## src/rtl/interp2_upsampler.sv

```systemverilog
`default_nettype none
// ============================================================================
// Module      : interp2_upsampler
// Description : Zero-stuffing x2 upsampler feeding the halfband FIR. Buffers
//               low-rate samples in a small FIFO and emits one sample per
//               clock, alternating data and stuffed zeros, with optional
//               saturating x2 gain.
// Revision    : 1.0 - initial release
// ============================================================================
module interp2_upsampler #(
    parameter int DATA_W     = 14,
    parameter int FIFO_DEPTH = 4,
    parameter int GAIN_SHIFT = 1
) (
    input  logic              clk,
    input  logic              reset,
    input  logic [DATA_W-1:0] in_data,
    input  logic              in_valid,
    output logic              in_ready,
    input  logic              enable,
    output logic [DATA_W-1:0] Y,
    output logic              out_phase,
    output logic              out_active,
    output logic              underflow,
    input  logic              underflow_clr,
    output logic [2:0]        fifo_level
);

    localparam int c_PTR_W = (FIFO_DEPTH > 1) ? $clog2(FIFO_DEPTH) : 1;

    localparam logic [1:0] c_ST_IDLE  = 2'd0;
    localparam logic [1:0] c_ST_PRIME = 2'd1;
    localparam logic [1:0] c_ST_RUN   = 2'd2;

    // FIFO storage and bookkeeping
    logic [DATA_W-1:0]  r_mem [FIFO_DEPTH];
    logic [c_PTR_W-1:0] r_wr_ptr;
    logic [c_PTR_W-1:0] r_rd_ptr;
    logic [2:0]         r_level;

    // FSM state; r_phase selects data (0) or stuffed-zero (1) slot in RUN
    logic [1:0] r_state;
    logic       r_phase;
    logic [1:0] w_state_nxt;
    logic       w_phase_nxt;

    // Registered outputs and their next values
    logic [DATA_W-1:0] r_y;
    logic              r_out_phase;
    logic              r_out_active;
    logic              r_underflow;
    logic [DATA_W-1:0] w_y_nxt;
    logic              w_out_phase_nxt;
    logic              w_out_active_nxt;
    logic              w_uf_set;

    logic              w_push;
    logic              w_pop;
    logic              w_empty;
    logic [DATA_W-1:0] w_head;
    logic [DATA_W-1:0] w_gain;

    // Ready looks only at the stored level, never at a same-cycle pop
    assign in_ready   = (r_level != 3'(FIFO_DEPTH));
    assign w_push     = in_valid & in_ready;
    assign w_empty    = (r_level == 3'd0);
    assign w_head     = r_mem[r_rd_ptr];
    assign fifo_level = r_level;
    assign Y          = r_y;
    assign out_phase  = r_out_phase;
    assign out_active = r_out_active;
    assign underflow  = r_underflow;

    generate
        if (GAIN_SHIFT != 0) begin : g_gain_x2
            // Doubling overflows exactly when the two top bits differ
            logic w_ovf;
            assign w_ovf = w_head[DATA_W-1] ^ w_head[DATA_W-2];
            // Shift left by one, clamping to the signed range on overflow
            always_comb begin
                w_gain = {w_head[DATA_W-2:0], 1'b0};
                if (w_ovf) begin
                    w_gain = w_head[DATA_W-1] ? {1'b1, {(DATA_W-1){1'b0}}}
                                              : {1'b0, {(DATA_W-1){1'b1}}};
                end
            end
        end else begin : g_gain_x1
            assign w_gain = w_head;
        end
    endgenerate

    // Sample storage; contents need no reset because the pointers gate reads
    always_ff @(posedge clk) begin
        if (w_push) begin
            r_mem[r_wr_ptr] <= in_data;
        end
    end

    // FIFO pointers and occupancy
    always_ff @(posedge clk or negedge reset) begin
        if (!reset) begin
            r_wr_ptr <= '0;
            r_rd_ptr <= '0;
            r_level  <= 3'd0;
        end else begin
            if (w_push) r_wr_ptr <= r_wr_ptr + 1'b1;
            if (w_pop)  r_rd_ptr <= r_rd_ptr + 1'b1;
            case ({w_push, w_pop})
                2'b10:   r_level <= r_level + 3'd1;
                2'b01:   r_level <= r_level - 3'd1;
                default: r_level <= r_level;
            endcase
        end
    end

    // FSM state register
    always_ff @(posedge clk or negedge reset) begin
        if (!reset) begin
            r_state <= c_ST_IDLE;
            r_phase <= 1'b0;
        end else begin
            r_state <= w_state_nxt;
            r_phase <= w_phase_nxt;
        end
    end

    // FSM next state; disable is only honoured after a zero slot
    always_comb begin
        w_state_nxt = r_state;
        w_phase_nxt = r_phase;
        case (r_state)
            c_ST_IDLE: begin
                w_phase_nxt = 1'b0;
                if (enable) w_state_nxt = c_ST_PRIME;
            end
            c_ST_PRIME: begin
                w_phase_nxt = 1'b0;
                if (!enable)                w_state_nxt = c_ST_IDLE;
                else if (r_level >= 3'd2)   w_state_nxt = c_ST_RUN;
            end
            c_ST_RUN: begin
                if (!r_phase) begin
                    if (w_empty) begin
                        w_state_nxt = c_ST_PRIME;
                        w_phase_nxt = 1'b0;
                    end else begin
                        w_phase_nxt = 1'b1;
                    end
                end else begin
                    w_phase_nxt = 1'b0;
                    if (!enable) w_state_nxt = c_ST_IDLE;
                end
            end
            default: begin
                w_state_nxt = c_ST_IDLE;
                w_phase_nxt = 1'b0;
            end
        endcase
    end

    // FSM outputs: pop and next output values for the current slot
    always_comb begin
        w_pop            = 1'b0;
        w_y_nxt          = '0;
        w_out_phase_nxt  = 1'b0;
        w_out_active_nxt = 1'b0;
        w_uf_set         = 1'b0;
        if (r_state == c_ST_RUN) begin
            if (!r_phase) begin
                if (w_empty) begin
                    w_uf_set = 1'b1;
                end else begin
                    w_pop            = 1'b1;
                    w_y_nxt          = w_gain;
                    w_out_active_nxt = 1'b1;
                end
            end else begin
                w_out_phase_nxt  = 1'b1;
                w_out_active_nxt = 1'b1;
            end
        end
    end

    // Output registers; underflow set wins over a same-cycle clear
    always_ff @(posedge clk or negedge reset) begin
        if (!reset) begin
            r_y          <= '0;
            r_out_phase  <= 1'b0;
            r_out_active <= 1'b0;
            r_underflow  <= 1'b0;
        end else begin
            r_y          <= w_y_nxt;
            r_out_phase  <= w_out_phase_nxt;
            r_out_active <= w_out_active_nxt;
            if (w_uf_set)           r_underflow <= 1'b1;
            else if (underflow_clr) r_underflow <= 1'b0;
        end
    end

endmodule
`default_nettype wire
```

## config.mk

```make
export PLATFORM = ihp-sg13g2
export DESIGN_NAME = interp2_upsampler
export DESIGN_NICKNAME = d
export VERILOG_FILES = /design/src/rtl/interp2_upsampler.sv
export SDC_FILE = /design/constraint.sdc
export NUM_CORES = 1
export LEC_CHECK = 0
export BUFFER_PORTS_ARGS = -buffer_cell sg13g2_buf_4
export CAP_MARGIN = 20
export CORE_UTILIZATION = 52
export DETAILED_ROUTE_END_ITERATION = 8
export GPL_TIMING_DRIVEN = 0
export PLACE_DENSITY_LB_ADDON = 0.3
export SLEW_MARGIN = 20
export SYNTH_ARGS = -nofsm -noshare
export SYNTH_HDL_FRONTEND = slang
export SYNTH_SLANG_ARGS = --single-unit
```

## constraint.sdc

```tcl
create_clock -name clk -period 1.05 [get_ports clk]
set_clock_uncertainty 0.05 [all_clocks]
set_input_delay 0.21 -clock clk [delete_from_list [all_inputs] [get_ports clk]]
set_output_delay 0.21 -clock clk [all_outputs]
set_load 0.05 [all_outputs]
```

; Word level (Yosys, flattened, before mapping)
; Memories as Yosys holds them, arrays and structs flattened.
; Cells that the tools add are included.
[classes]
add_sub_neg = 4
order_cmp = 1
n_eq_ne = 9
n_mux = 27
bitwise = 2
n_reduce_logical = 5
[op_table]
columns = op, count
row1 = 14-bit 2-to-1 mux, 5
row2 = 1-bit 2-to-1 mux, 14
row3 = 2-bit 2-to-1 mux, 6
row4 = 3-bit != test (second input constant), 4
row5 = 2-bit case mux with 3 select lines, 1
row6 = 3-bit case mux with 2 select lines, 1
row7 = 2-bit by 1-bit adder with 2-bit output (second input constant), 2
row8 = 2-bit by 1-bit == test with 1-bit output (second input constant), 2
row9 = 2-bit == test (second input constant), 2
row10 = 4-bit AND reduction, 1
row11 = 2-bit nonzero test, 2
row12 = 3-bit by 1-bit adder with 3-bit output (second input constant), 1
row13 = 3-bit by 2-bit >= comparator with 1-bit output (second input constant), 1
row14 = 3-bit logical NOT, 1
row15 = 3-bit by 1-bit subtractor with 3-bit output (second input constant), 1
row16 = 2-bit logical NOT, 1
row17 = 2-bit != test (second input constant), 1
row18 = 1-bit bitwise AND, 1
row19 = 1-bit bitwise XOR, 1
[totals]
regBits = 27
ramBits = 56
output_inout_bits = 21
n_memories = 1
[memory_table]
columns = memory, words, word_bits, read_ports, rd_ports_with_merged_regs, wr, line
row1 = r_mem, 4, 14, 1, 0, 1, 36  ; logic [DATA_W-1:0] r_mem [FIFO_DEPTH];

; Longest topological paths before layout
; Gate-level depths: netlist (run 1).
[logic_depth]
ltp_word = 6
depth_mapped = 6
ltp_nobuf = 4

; Worst setup path after synthesis (run 1)
; No wires, ideal clock.
[synth_path]
kind = register -> register
start = register r_level[0] (netlist: fifo_level[0])
end = memory r_mem[0][10]
arrival_ns = 1.146
required_ns = 0.878
slack_ns = -0.268
stages_incl_launch_ff = 6
n_path_buf = 1
synth_period_minus_slack_ns = 1.318
path_cell_list = dfrbpq_1 > nand2b_1 > nor2_1 > nor3_2 > buf_4 > mux2_1
[synth_via]
elab_chain_cells = 4
[synth_rtl]
columns = item, line
row1 = start: declaration, 39  ; logic [2:0] r_level;
row2 = start signal: assignment, 109  ; 2'b10: r_level <= r_level + 3'd1;
row3 = start signal: assignment, 110  ; 2'b01: r_level <= r_level - 3'd1;
row4 = start signal: assignment, 111  ; default: r_level <= r_level;
row5 = 3-bit != test, 64  ; assign in_ready = (r_level != 3'(FIFO_DEPTH));
row6 = 1-bit bitwise AND, 65  ; assign w_push = in_valid & in_ready;
row7 = 1-bit 2-to-1 mux, 94  ; if (w_push) begin
row8 = 1-bit 2-to-1 mux (not written as such), 95  ; r_mem[r_wr_ptr] <= in_data;
row9 = end: declaration, 36
; No other way between the ends.

; Worst setup path in the final report (run 1)
[layout_path]
start = register r_level[0] (netlist: fifo_level[0])
end = memory r_mem[3][10]
; The elaborated chain is that of the path after synthesis.

==> results of run 1 <==
[logic make-up after synthesis]
group / after synthesis
AND/OR/NAND/NOR: 56
AO/OA/AOI/OAI: 11
XOR/XNOR: 5
other: 1
buffers and inverters: 17
flip-flops: 83
multiplexers: 70
[power groups by stage]
stage	logic [mW]	clock network, mW	registers (mW)
2_1_floorplan	2.42	0	7.21
3_3_place_gp	3.68	0	6.87
3_5_place_dp	3.80	0	6.92
4_1_cts	4.47	2.03	6.86
5_1_grt	5.24	2.20	7.02
6_report	4.96	2.03	6.91
[layout make-up]
type                    count  area [um2]  share of cell area, %
clock inverters            13        70.8                  0.778
flip-flops and latches     83        4080                   44.8
plain buffers              10         167                   1.84
clock buffers              17         392                   4.31
repair buffers            111        1690                   18.6
inverters                   5        34.5                  0.379
tie cells                  56         406                   4.47
multi-input cells         142        2260                   24.9
[cell usage after synthesis (all sizes together)]
master  number
mux4        14
buf         12
nand3b       2
nand2       16
nor2b        2
nor3         7
nor4         1
mux2        56
and3         1
inv          5
o21ai        9
nor2         6
tiehi        1
nand3       12
xor2         2
a21oi        2
xnor2        3
or2          1
and2         2
dfrbpq      83
nand2b       6
[what timing repair did]
action | CTS | global route
setup buffers | 25 | 26
endpoints found under the setup margin | 78 | 78
pin swaps | 8 | 15
hold buffers | 1 | 9
hold endpoints to repair | 1 | 17
resized for setup | 58 | 20
[per-stage QoR]
stage               cells  util (%)  setup WS [ns]  hold slack, ns  power (mW)
finish                437      74.5         -0.201          0.0202        13.9
global route          437      74.5         -0.269        -0.00145        14.5
CTS                   405      70.8         -0.126          0.0137        13.4
detailed placement    352      62.4         -0.603           0.238        10.7
global placement      337      61.5         -0.220           0.235        10.6
floorplan             298         -         -0.111           0.218        9.63
[worst max-delay path by stage]
stage | start | to | slack (ns) | cells after the start
2_1_floorplan | fifo_level[0] | r_mem[1][12] | -0.11 | 5
3_3_place_gp | in_valid | r_mem[1][9] | -0.22 | 5
3_5_place_dp | fifo_level[1] | r_mem[1][5] | -0.60 | 7
4_1_cts | fifo_level[0] | in_ready | -0.13 | 4
5_1_grt | fifo_level[0] | r_mem[3][10] | -0.27 | 8
6_report | fifo_level[0] | r_mem[3][10] | -0.20 | 8
[state kept, by name (all words and copies together), names as in the netlist, 2 cells and up]
signal / flops
Y: 14
fifo_level: 3
r_mem: 56
r_rd_ptr: 2
r_state: 2
r_wr_ptr: 2
[critical path, stage by stage, from the launching register on]
cell      delay [ns]
dfrbpq_2        0.19
nand2b_2        0.10
buf_1           0.08
o21ai_1         0.10
buf_1           0.12
nor2_2          0.14
buf_8           0.12
buf_16          0.08
mux2_1          0.15
[placed cells by master (no fill, tap or decap), drive strengths merged]
master	synthesis	layout
buf	12	128
dfrbpq	83	83
mux2	56	56
tiehi	1	56
inv	5	18
nand2	16	16
mux4	14	14
nand3	12	12
dlygate4sd3	0	10
o21ai	9	9
nor3	7	7
nand2b	6	6
nor2	6	6
xnor2	3	3
nand3b	2	2
and2	2	2
xor2	2	2
a21oi	2	2
nor2b	2	2
nor4	1	1
and3	1	1
or2	1	1
[layer usage]
metal	GRT usage (%)	up-vias
Metal5	0	-
Metal4	0.279	4
Metal3	10.8	108
Metal2	18.6	1139
Metal1	-	1278
==> out/metrics.cfg, run 1 <==
[drt]
maxUsedRoutingLayer = Metal5
dr_wl_metal3_um = 4870
routed_wl_um = 12100
post_drt_wl_per_cell_um = 27.7
first_pass_iters = 4
drtIter0Drc = 184
vias_per_cell = 5.79
antenna_left = 0
route.metal4.wl_um = 795
metal2_length_um = 6440
vias = 2529
drcViolationCount = 0

[pwr]
p_sw_mw = 3.43
p_clk_share_pct = 14.6
p_int_mw = 10.5
p_seq_share_pct = 49.7
switching_share_pct = 24.7
ir_drop_mv = 15.6
combPwrFrac_pct = 35.7
p_per_area_nw_per_um2 = 1530
leakage_nw = 288

[min_path]
hp-start = in_data[13]
hp-class = in2reg
hold_depth = 2
holdPathEnd = r_mem[2][13]

[clocking]
clock_latency_ns = 0.34
root_buffer = buf_4
path_clk_slew_ns = 0.04
clockBufferDepth = 2
htreeDepth = 4
cts_sinks = 83
cts_tree = built
cts_made_buffers = 17

[run_status]
violations = fanout limit, setup timing
status = complete, but fails checks

[logic_synthesis]
synthesis.area_um2 = 6490
synthMuxAreaShare_pct = 23.9
syn_inst = 243
synthXorXnorAreaFrac_pct = 1.12
synth_compound_area_share_pct = 1.54
synth_comb_area_leader = multiplexers
yosys_warnings = 1
synth_area_leaders = dfrbpq_1 63%, mux2_1 16%, mux4_1 8.2%
synth_area_leader_cell = dfrbpq_1
seq_area_frac_synth_pct = 62.6
yosys.area_share.simple_pct = 7.94
synth-seq-cells = 83
synth_top_area_share_pct = 62.6
synth.avg_cell_area_um2 = 26.7
ys_types = 27

[grt]
grt_pass1_wl_um = 16700
overflow = 0
grt_usage_pct = 7.18
antenna_found_initial = 0
grt_max_degree = 17
grt_pass1_vias = 2472

[final_layout]
stdcell_area_um2 = 9100
syn2layout_area_growth_pct = 40.1
n_antenna_cell = 0
fillers = 448
fin_nets = 445
layout-drive-gt1-share_pct = 25.9

[sta]
timing.final.crit_period_ns = 1.25
slew_headroom_pct = 89.7
final.setup.tns_ns = -8.04
hold_violations = 0
period_share_pct = 119
worst_slew_pin_slew_ns = 0.258
rsz0062_at_grt = yes
slew_viol_final = 0
drv_fanout = 1
report.final.setup_viol = 72
max_freq_mhz = 800
worst_slack_ns = -0.201

[die]
fp.dieW_um = 147
core-area_um2 = 12200
initial_core_util_pct = 53.2
fp.dieArea_um2 = 21500
io_pins = 40
die_y_um = 147
tapCellCount = 0
row_count = 29

[placement]
port_buffers = 39
dp_hpwl_um = 7320
gp_congestion = 0.455
placed_area_um2 = 7610

[critical_path]
end_kind = flop
critical_path_class = reg2reg
start_kind = flop
reg2reg_depth = 8
required_ns = 1.22
crit-reg2reg-capture = r_mem[3][10]
worstPathMaxFanout = 8
reg2reg_from = fifo_level[0]
arrival_ns = 1.42
reg2reg_setup_slack_ns = -0.20

[run]
cap_violations = 0

Power figures use the tool's default switching activity.
==> run 2: changes to the inputs <==
--- a/config.mk
+++ b/config.mk
@@ -5,10 +5,10 @@
 export SDC_FILE = /design/constraint.sdc
 export NUM_CORES = 1
 export LEC_CHECK = 0
-export BUFFER_PORTS_ARGS = -buffer_cell sg13g2_buf_4
 export CAP_MARGIN = 20
-export CORE_UTILIZATION = 52
+export CORE_UTILIZATION = 25
 export DETAILED_ROUTE_END_ITERATION = 8
+export DONT_BUFFER_PORTS = 1
 export GPL_TIMING_DRIVEN = 0
 export PLACE_DENSITY_LB_ADDON = 0.3
 export SLEW_MARGIN = 20
==> run 2 against run 1 <==
The run still ends with fanout limit, setup timing unresolved. Via count fell by 12%. Sequential share of layout area rose by 0.28 points. Design area fell by 0.66%. Combinational power fell by 17%. Fmax fell by 1.8%. Non-clock buffer count fell by 47. Critical path depth fell by 2. Critical endpoint is now r_mem[2][12].
==> out/metrics.cfg, run 2 (synthesis gave the netlist of run 1 again) <==
[final_layout]
largest_register = r_mem
n_antenna_cell = 0  ; unchanged
fin_nets = 398  ; -11%
fillers = 1544  ; +240%
layout_commonest_cell = dfrbpq_1
largest_reg_flops = 56  ; unchanged
fin_cells = 390  ; -11%
syn2layout_area_growth_pct = 39.2
layout-drive-gt1-share_pct = 17.9  ; -7.9 points
layout_common_cells = 79 x dfrbpq_1, 56 x mux2_1, 56 x tiehi

[die]
io_pins = 40  ; unchanged
tapCellCount = 0  ; unchanged
fp.dieW_um = 196  ; +34%
initial_core_util_pct = 25.4  ; -28 points
die_y_um = 196  ; +34%
core-area_um2 = 25500  ; +110%
row_count = 42  ; +45%
fp.dieArea_um2 = 38500  ; +79%

[critical_path]
reg2reg_depth = 6  ; -2
arrival_ns = 1.39  ; -0.03 ns
max_stage_delay_ns = 0.27  ; +0.08 ns
cp_cell_sequence = nand2b_2, o21ai_1, nor2_2, buf_8, buf_16, mux2_1
reg2reg_setup_slack_ns = -0.22  ; -0.02 ns
worstPathMaxFanout = 8  ; unchanged
crit-reg2reg-capture = r_mem[2][12]
path_buf_inv = 2  ; -2
reg2reg_from = fifo_level[0]
worst_path_max_delay_cell = dfrbpq_2
cp_top_family = simple AND/OR/NAND/NOR gates
start_kind = flop
required_ns = 1.17  ; -0.05 ns
critical_path_class = reg2reg
end_kind = flop

[drt]
route.metal4.wl_um = 183  ; -77%
vias_per_cell = 5.72  ; -1.2%
vias = 2230  ; -12%
dr_wl_metal3_um = 5690  ; +17%
first_pass_iters = 4  ; unchanged
routed_wl_um = 12200  ; +0.99%
metal2_length_um = 6370  ; -1.1%
antenna_left = 0  ; unchanged
drcViolationCount = 0  ; unchanged
drtIter0Drc = 120  ; -35%
post_drt_wl_per_cell_um = 31.4  ; +13%

[sta]
worst_slew_pin_slew_ns = 0.252  ; -0.00528 ns
drv_fanout = 1  ; unchanged
hold_violations = 0  ; unchanged
rsz0062_at_grt = yes
slew_headroom_pct = 89.9  ; +0.21 points
worst_slack_ns = -0.224  ; -0.0231 ns
timing.final.crit_period_ns = 1.27  ; +0.0231 ns
slew_viol_final = 0  ; unchanged
report.final.setup_viol = 75  ; +4.2%
whs_ns = 0.0449  ; +0.0247 ns
period_share_pct = 121  ; +2.2 points
max_freq_mhz = 785  ; -1.8%

[run_status]
status = complete, but fails checks
violations = fanout limit, setup timing

[min_path]
holdPathEnd = r_state[1]
hp-start = enable
hp-class = in2reg
hold_depth = 2  ; unchanged

[run]
cap_violations = 0  ; unchanged

[clocking]
clockBufferDepth = 2  ; unchanged
cts_sinks = 83  ; unchanged
clock_latency_ns = 0.29  ; -0.05 ns
path_clk_slew_ns = 0.03  ; about the same
htreeDepth = 4  ; unchanged
cts_made_buffers = 17  ; unchanged
cts_tree = built
root_buffer = buf_8

[grt]
overflow = 0  ; unchanged
grt_usage_pct = 4.39  ; -2.8 points
grt_pass1_wl_um = 18200  ; +9.5%
grt_max_degree = 28  ; +11
grt_pass1_vias = 2450  ; -0.89%
antenna_found_initial = 0  ; unchanged

[placement]
dp_hpwl_um = 8370  ; +14%
port_buffers = 0  ; -100%
numPlacedInstances = 309  ; -12%
gp_congestion = 0.461  ; +1.4%

[pwr]
p_clk_share_pct = 22.5  ; +7.9 points
leakage_nw = 1120  ; +290%
combPwrFrac_pct = 27.8  ; -7.9 points
p_seq_share_pct = 49.7  ; about the same
ir_drop_mv = 21.8  ; +39%
p_per_area_nw_per_um2 = 1640  ; +7.5%
switching_share_pct = 23.4  ; -1.3 points
p_int_mw = 11.4  ; +8.6%
p_sw_mw = 3.47  ; +1.3%

## run 2: power groups by stage
| stage | combinational [mW] | clock [mW] | sequential, mW |
|---|---|---|---|
| 4_1_cts | 4.08 | 3.40 | 7.41 |
| 3_3_place_gp | 2.88 | 0 | 7.40 |
| 3_5_place_dp | 3.02 | 0 | 7.43 |
| 5_1_grt | 4.41 | 3.52 | 7.52 |
| 6_report | 4.13 | 3.34 | 7.38 |
| 2_1_floorplan | 2.42 | 0 | 7.21 |
## run 2: per-stage QoR
step / power (mW) / setup TNS [ns] / area, um2 / worst slack (ns) / util, %
finish: 14.8 / -12.36 / 9040 / -0.224 / 35.4
global route: 15.4 / -17.81 / 9040 / -0.299 / 35.4
CTS: 14.9 / -18.21 / 8940 / -0.248 / 35.0
detailed placement: 10.5 / -36.59 / 7020 / -0.813 / 27.5
global placement: 10.3 / -19.75 / 6940 / -0.391 / 27.2
floorplan: 9.63 / -4.23 / 6940 / -0.111 / -
## run 2: worst max-delay path by stage
stage / from / to / slack [ns] / cells after the start
after floorplan: fifo_level[0] / r_mem[1][12] / -0.11 / 5
after global placement: fifo_level[0] / r_mem[1][10] / -0.39 / 5
after detailed placement: fifo_level[1] / r_mem[1][10] / -0.81 / 7
after CTS: fifo_level[2] / in_ready / -0.25 / 3
after global routing: fifo_level[0] / r_mem[2][10] / -0.30 / 6
final: fifo_level[0] / r_mem[2][12] / -0.22 / 6
## run 2: worst reg2reg max path: cells and delay by family (launching register included)
| kind | cells | stage delay [ns] |
|---|---|---|
| AO/OA/AOI/OAI | 1 | 0.21 |
| flip-flops | 1 | 0.27 |
| multiplexers | 1 | 0.13 |
| buffers and inverters | 2 | 0.19 |
| AND/OR/NAND/NOR | 2 | 0.31 |
## run 2: cell type report
type / count / area [um2] / area share, %
clock inverter: 13 / 70.8 / 0.783
tie: 56 / 406 / 4.50
buffer: 12 / 265 / 2.93
multi-input combinational: 142 / 2250 / 24.9
sequential: 83 / 4070 / 45.1
timing repair buffer: 62 / 1190 / 13.2
inverter: 5 / 32.7 / 0.361
clock buffer: 17 / 749 / 8.29
## run 2: timing repair
action | CTS | global route
setup buffers | 26 | 5
endpoints found under the setup margin | 76 | 86
pin swaps | 9 | 5
hold buffers | 20 | 1
endpoints found under the hold margin | 81 | 1
resized for setup | 72 | 8
## run 2: per-layer routing
| layer | part of all wire (%) | global-route usage [%] |
|---|---|---|
| Metal5 | 0 | 0 |
| Metal4 | 1.5 | 0 |
| Metal3 | 46 | 7.35 |
| Metal2 | 52 | 10.5 |
==> run 3: changes to the inputs <==
--- a/config.mk
+++ b/config.mk
@@ -10,7 +10,6 @@
 export DETAILED_ROUTE_END_ITERATION = 8
 export DONT_BUFFER_PORTS = 1
 export GPL_TIMING_DRIVEN = 0
-export PLACE_DENSITY_LB_ADDON = 0.3
 export SLEW_MARGIN = 20
 export SYNTH_ARGS = -nofsm -noshare
 export SYNTH_HDL_FRONTEND = slang
==> run 3 against run 2 <==
The run still ends with fanout limit, setup timing unresolved. Register-to-register slack worse by 0.05 ns. Sequential cell count stayed put. Routed wire length is 0.95% higher. Global-route usage hardly changed. Critical path depth is 3 higher. Clock-buffer cell count stayed put. Final cell count is 2.6% higher. Largest cell class unchanged.
==> out/metrics.cfg, run 3 (synthesis gave the netlist of run 1 again) <==
[clocking]
root_buffer = buf_8
cts_sinks = 83  ; unchanged
clock_latency_ns = 0.29  ; about the same
cts_tree = built
htreeDepth = 4  ; unchanged
cts_made_buffers = 17  ; unchanged
clockBufferDepth = 2  ; unchanged
path_clk_slew_ns = 0.03  ; about the same

[final_layout]
largest_reg_flops = 56  ; unchanged
n_antenna_cell = 0  ; unchanged
layout_common_cells = 80 x dfrbpq_1, 56 x mux2_1, 56 x tiehi
multiInputGateArea_um2 = 2330  ; +3.4%
layout-drive-gt1-share_pct = 22.3  ; +4.3 points
syn2layout_area_growth_pct = 41.7
largest_register = r_mem
ff_latch_area_um2 = 4070  ; about the same
fin_nets = 408  ; +2.5%
layout_commonest_cell = dfrbpq_1
fillers = 1535  ; -0.58%
fin_util_pct = 36.0  ; +0.65 points

[grt]
metal4_usage_pct = 0.0576  ; +0.058 points
antenna_found_initial = 0  ; unchanged
overflow = 0  ; unchanged
busiest_layer = Metal2
grt_usage_pct = 4.39  ; about the same
grt_pass1_vias = 2440  ; -0.41%
grt.metal3_usage_pct = 6.77  ; -0.58 points
grt_max_degree = 28  ; unchanged
metal2_usage_pct = 11.2  ; +0.70 points
grt_pass1_wl_um = 18400  ; +0.67%

[critical_path]
worstPathMaxFanout = 8  ; unchanged
arrival_ns = 1.45  ; +0.06 ns
worstSetupEndpoint = Y[10]
critPathMostFrequentCell = buf_8
start_kind = flop
critical_path_class = reg2reg
reg2reg_setup_slack_ns = -0.28  ; -0.05 ns
max_stage_delay_ns = 0.27  ; about the same
crit-reg2reg-capture = Y[10]
cp_cell_sequence = buf_8, buf_8, nor3_2, nor3_2, buf_8, nand3b_1, buf_4, buf_16, nand2_2
end_kind = flop
worst_path_max_delay_cell = dfrbpq_2
required_ns = 1.17  ; about the same
cp-startpoint = fifo_level[1]
reg2reg_from = fifo_level[1]
reg2reg_depth = 9  ; +3

[sta]
report.final.setup_viol = 78  ; +4.0%
drv_fanout = 1  ; unchanged
worst_slew_pin_slew_ns = 0.239  ; -0.0131 ns
timing.final.crit_period_ns = 1.33  ; +0.0550 ns
whs_ns = 0.00743  ; -0.0375 ns
worst_slack_ns = -0.279  ; -0.0550 ns
max_freq_mhz = 753  ; -4.1%
rsz0062_at_grt = yes
hold_violations = 0  ; unchanged
slew_headroom_pct = 90.5  ; +0.52 points
slew_viol_final = 0  ; unchanged
period_share_pct = 127  ; +5.2 points

[min_path]
hp-class = in2reg

[pwr]
p_per_area_nw_per_um2 = 1620  ; -1.2%
leakage_nw = 1110  ; -0.51%
ir_drop_mv = 11.1  ; -49%

[die]
die_y_um = 196  ; unchanged
io_pins = 40  ; unchanged
tapCellCount = 0  ; unchanged
initial_core_util_pct = 25.4  ; unchanged
fp.dieArea_um2 = 38500  ; unchanged
row_count = 42  ; unchanged
core-area_um2 = 25500  ; unchanged
fp.dieW_um = 196  ; unchanged

[placement]
dp_hpwl_um = 8220  ; -1.7%
place_ws_ns = -0.759  ; +0.0543 ns
port_buffers = 0  ; unchanged
gp_congestion = 0.468  ; +1.4%

[drt]
post_drt_wl_per_cell_um = 30.9  ; -1.6%
vias_per_cell = 5.73  ; +0.12%
vias = 2290  ; +2.7%
first_pass_iters = 4  ; unchanged
drtIter0Drc = 101  ; -16%
routed_wl_um = 12400  ; +0.95%
antenna_left = 0  ; unchanged
drcViolationCount = 0  ; unchanged

[run]
cap_violations = 0  ; unchanged

[run_status]
violations = fanout limit, setup timing
status = complete, but fails checks

## run 3: area by class of cell
cell class                      instances  area share, %
Buffer                                 11           2.46
Multi-Input combinational cell        142           25.3
Sequential cell                        83           44.3
Clock buffer                           17           8.14
Inverter                                5          0.493
Tie cell                               56           4.42
Timing Repair Buffer                   73           14.2
Clock inverter                         13          0.769
## run 3: power by group
group | switching [mW] | internal [mW]
logic | 1.49 | 2.73
registers | 1.04 | 6.36
clock network | 0.998 | 2.31
## run 3: worst max-delay path: cells and delay by family (launching register included)
kind	cells	cell delay, ns
buffers and inverters	5	0.52
flip-flops	1	0.27
AND/OR/NAND/NOR	4	0.37
## run 3: what timing repair did
action / CTS / global route
hold endpoints to repair: 73 / 1
pin swaps: 9 / 9
setup buffers: 38 / 12
hold buffers: 18 / 1
endpoints found under the setup margin: 76 / 96
gates resized for setup: 75 / 29
## run 3: worst min path at each step
stage,slack [ns],to,startpoint,cells past startpoint
6_report,0.007,r_mem[3][3],in_data[3],1
5_1_grt,0.004,r_mem[3][3],in_data[3],1
4_1_cts,0.0008,r_mem[0][3],in_data[3],1
3_5_place_dp,0.24,r_wr_ptr[0],r_wr_ptr[0],1
3_3_place_gp,0.23,r_wr_ptr[0],r_wr_ptr[0],1
2_1_floorplan,0.22,r_wr_ptr[0],r_wr_ptr[0],1
## run 3: layer usage
layer | wire length (um) | vias to the layer above
Metal1 | - | 1204
Metal3 | 5020 | 43
Metal2 | 7080 | 1043
Metal4 | 260 | 0
Metal5 | 0 | -
## run 3: metrics by stage
stage	TNS [ns]	std cells	instance area, um2	total power, mW
after floorplan	-4.23	298	6940	9.63
after global placement	-17.79	298	6940	10.2
after detailed placement	-34.13	309	7020	10.4
after CTS	-16.20	393	9010	14.8
after global routing	-20.44	400	9200	15.5
final	-16.28	400	9200	14.9
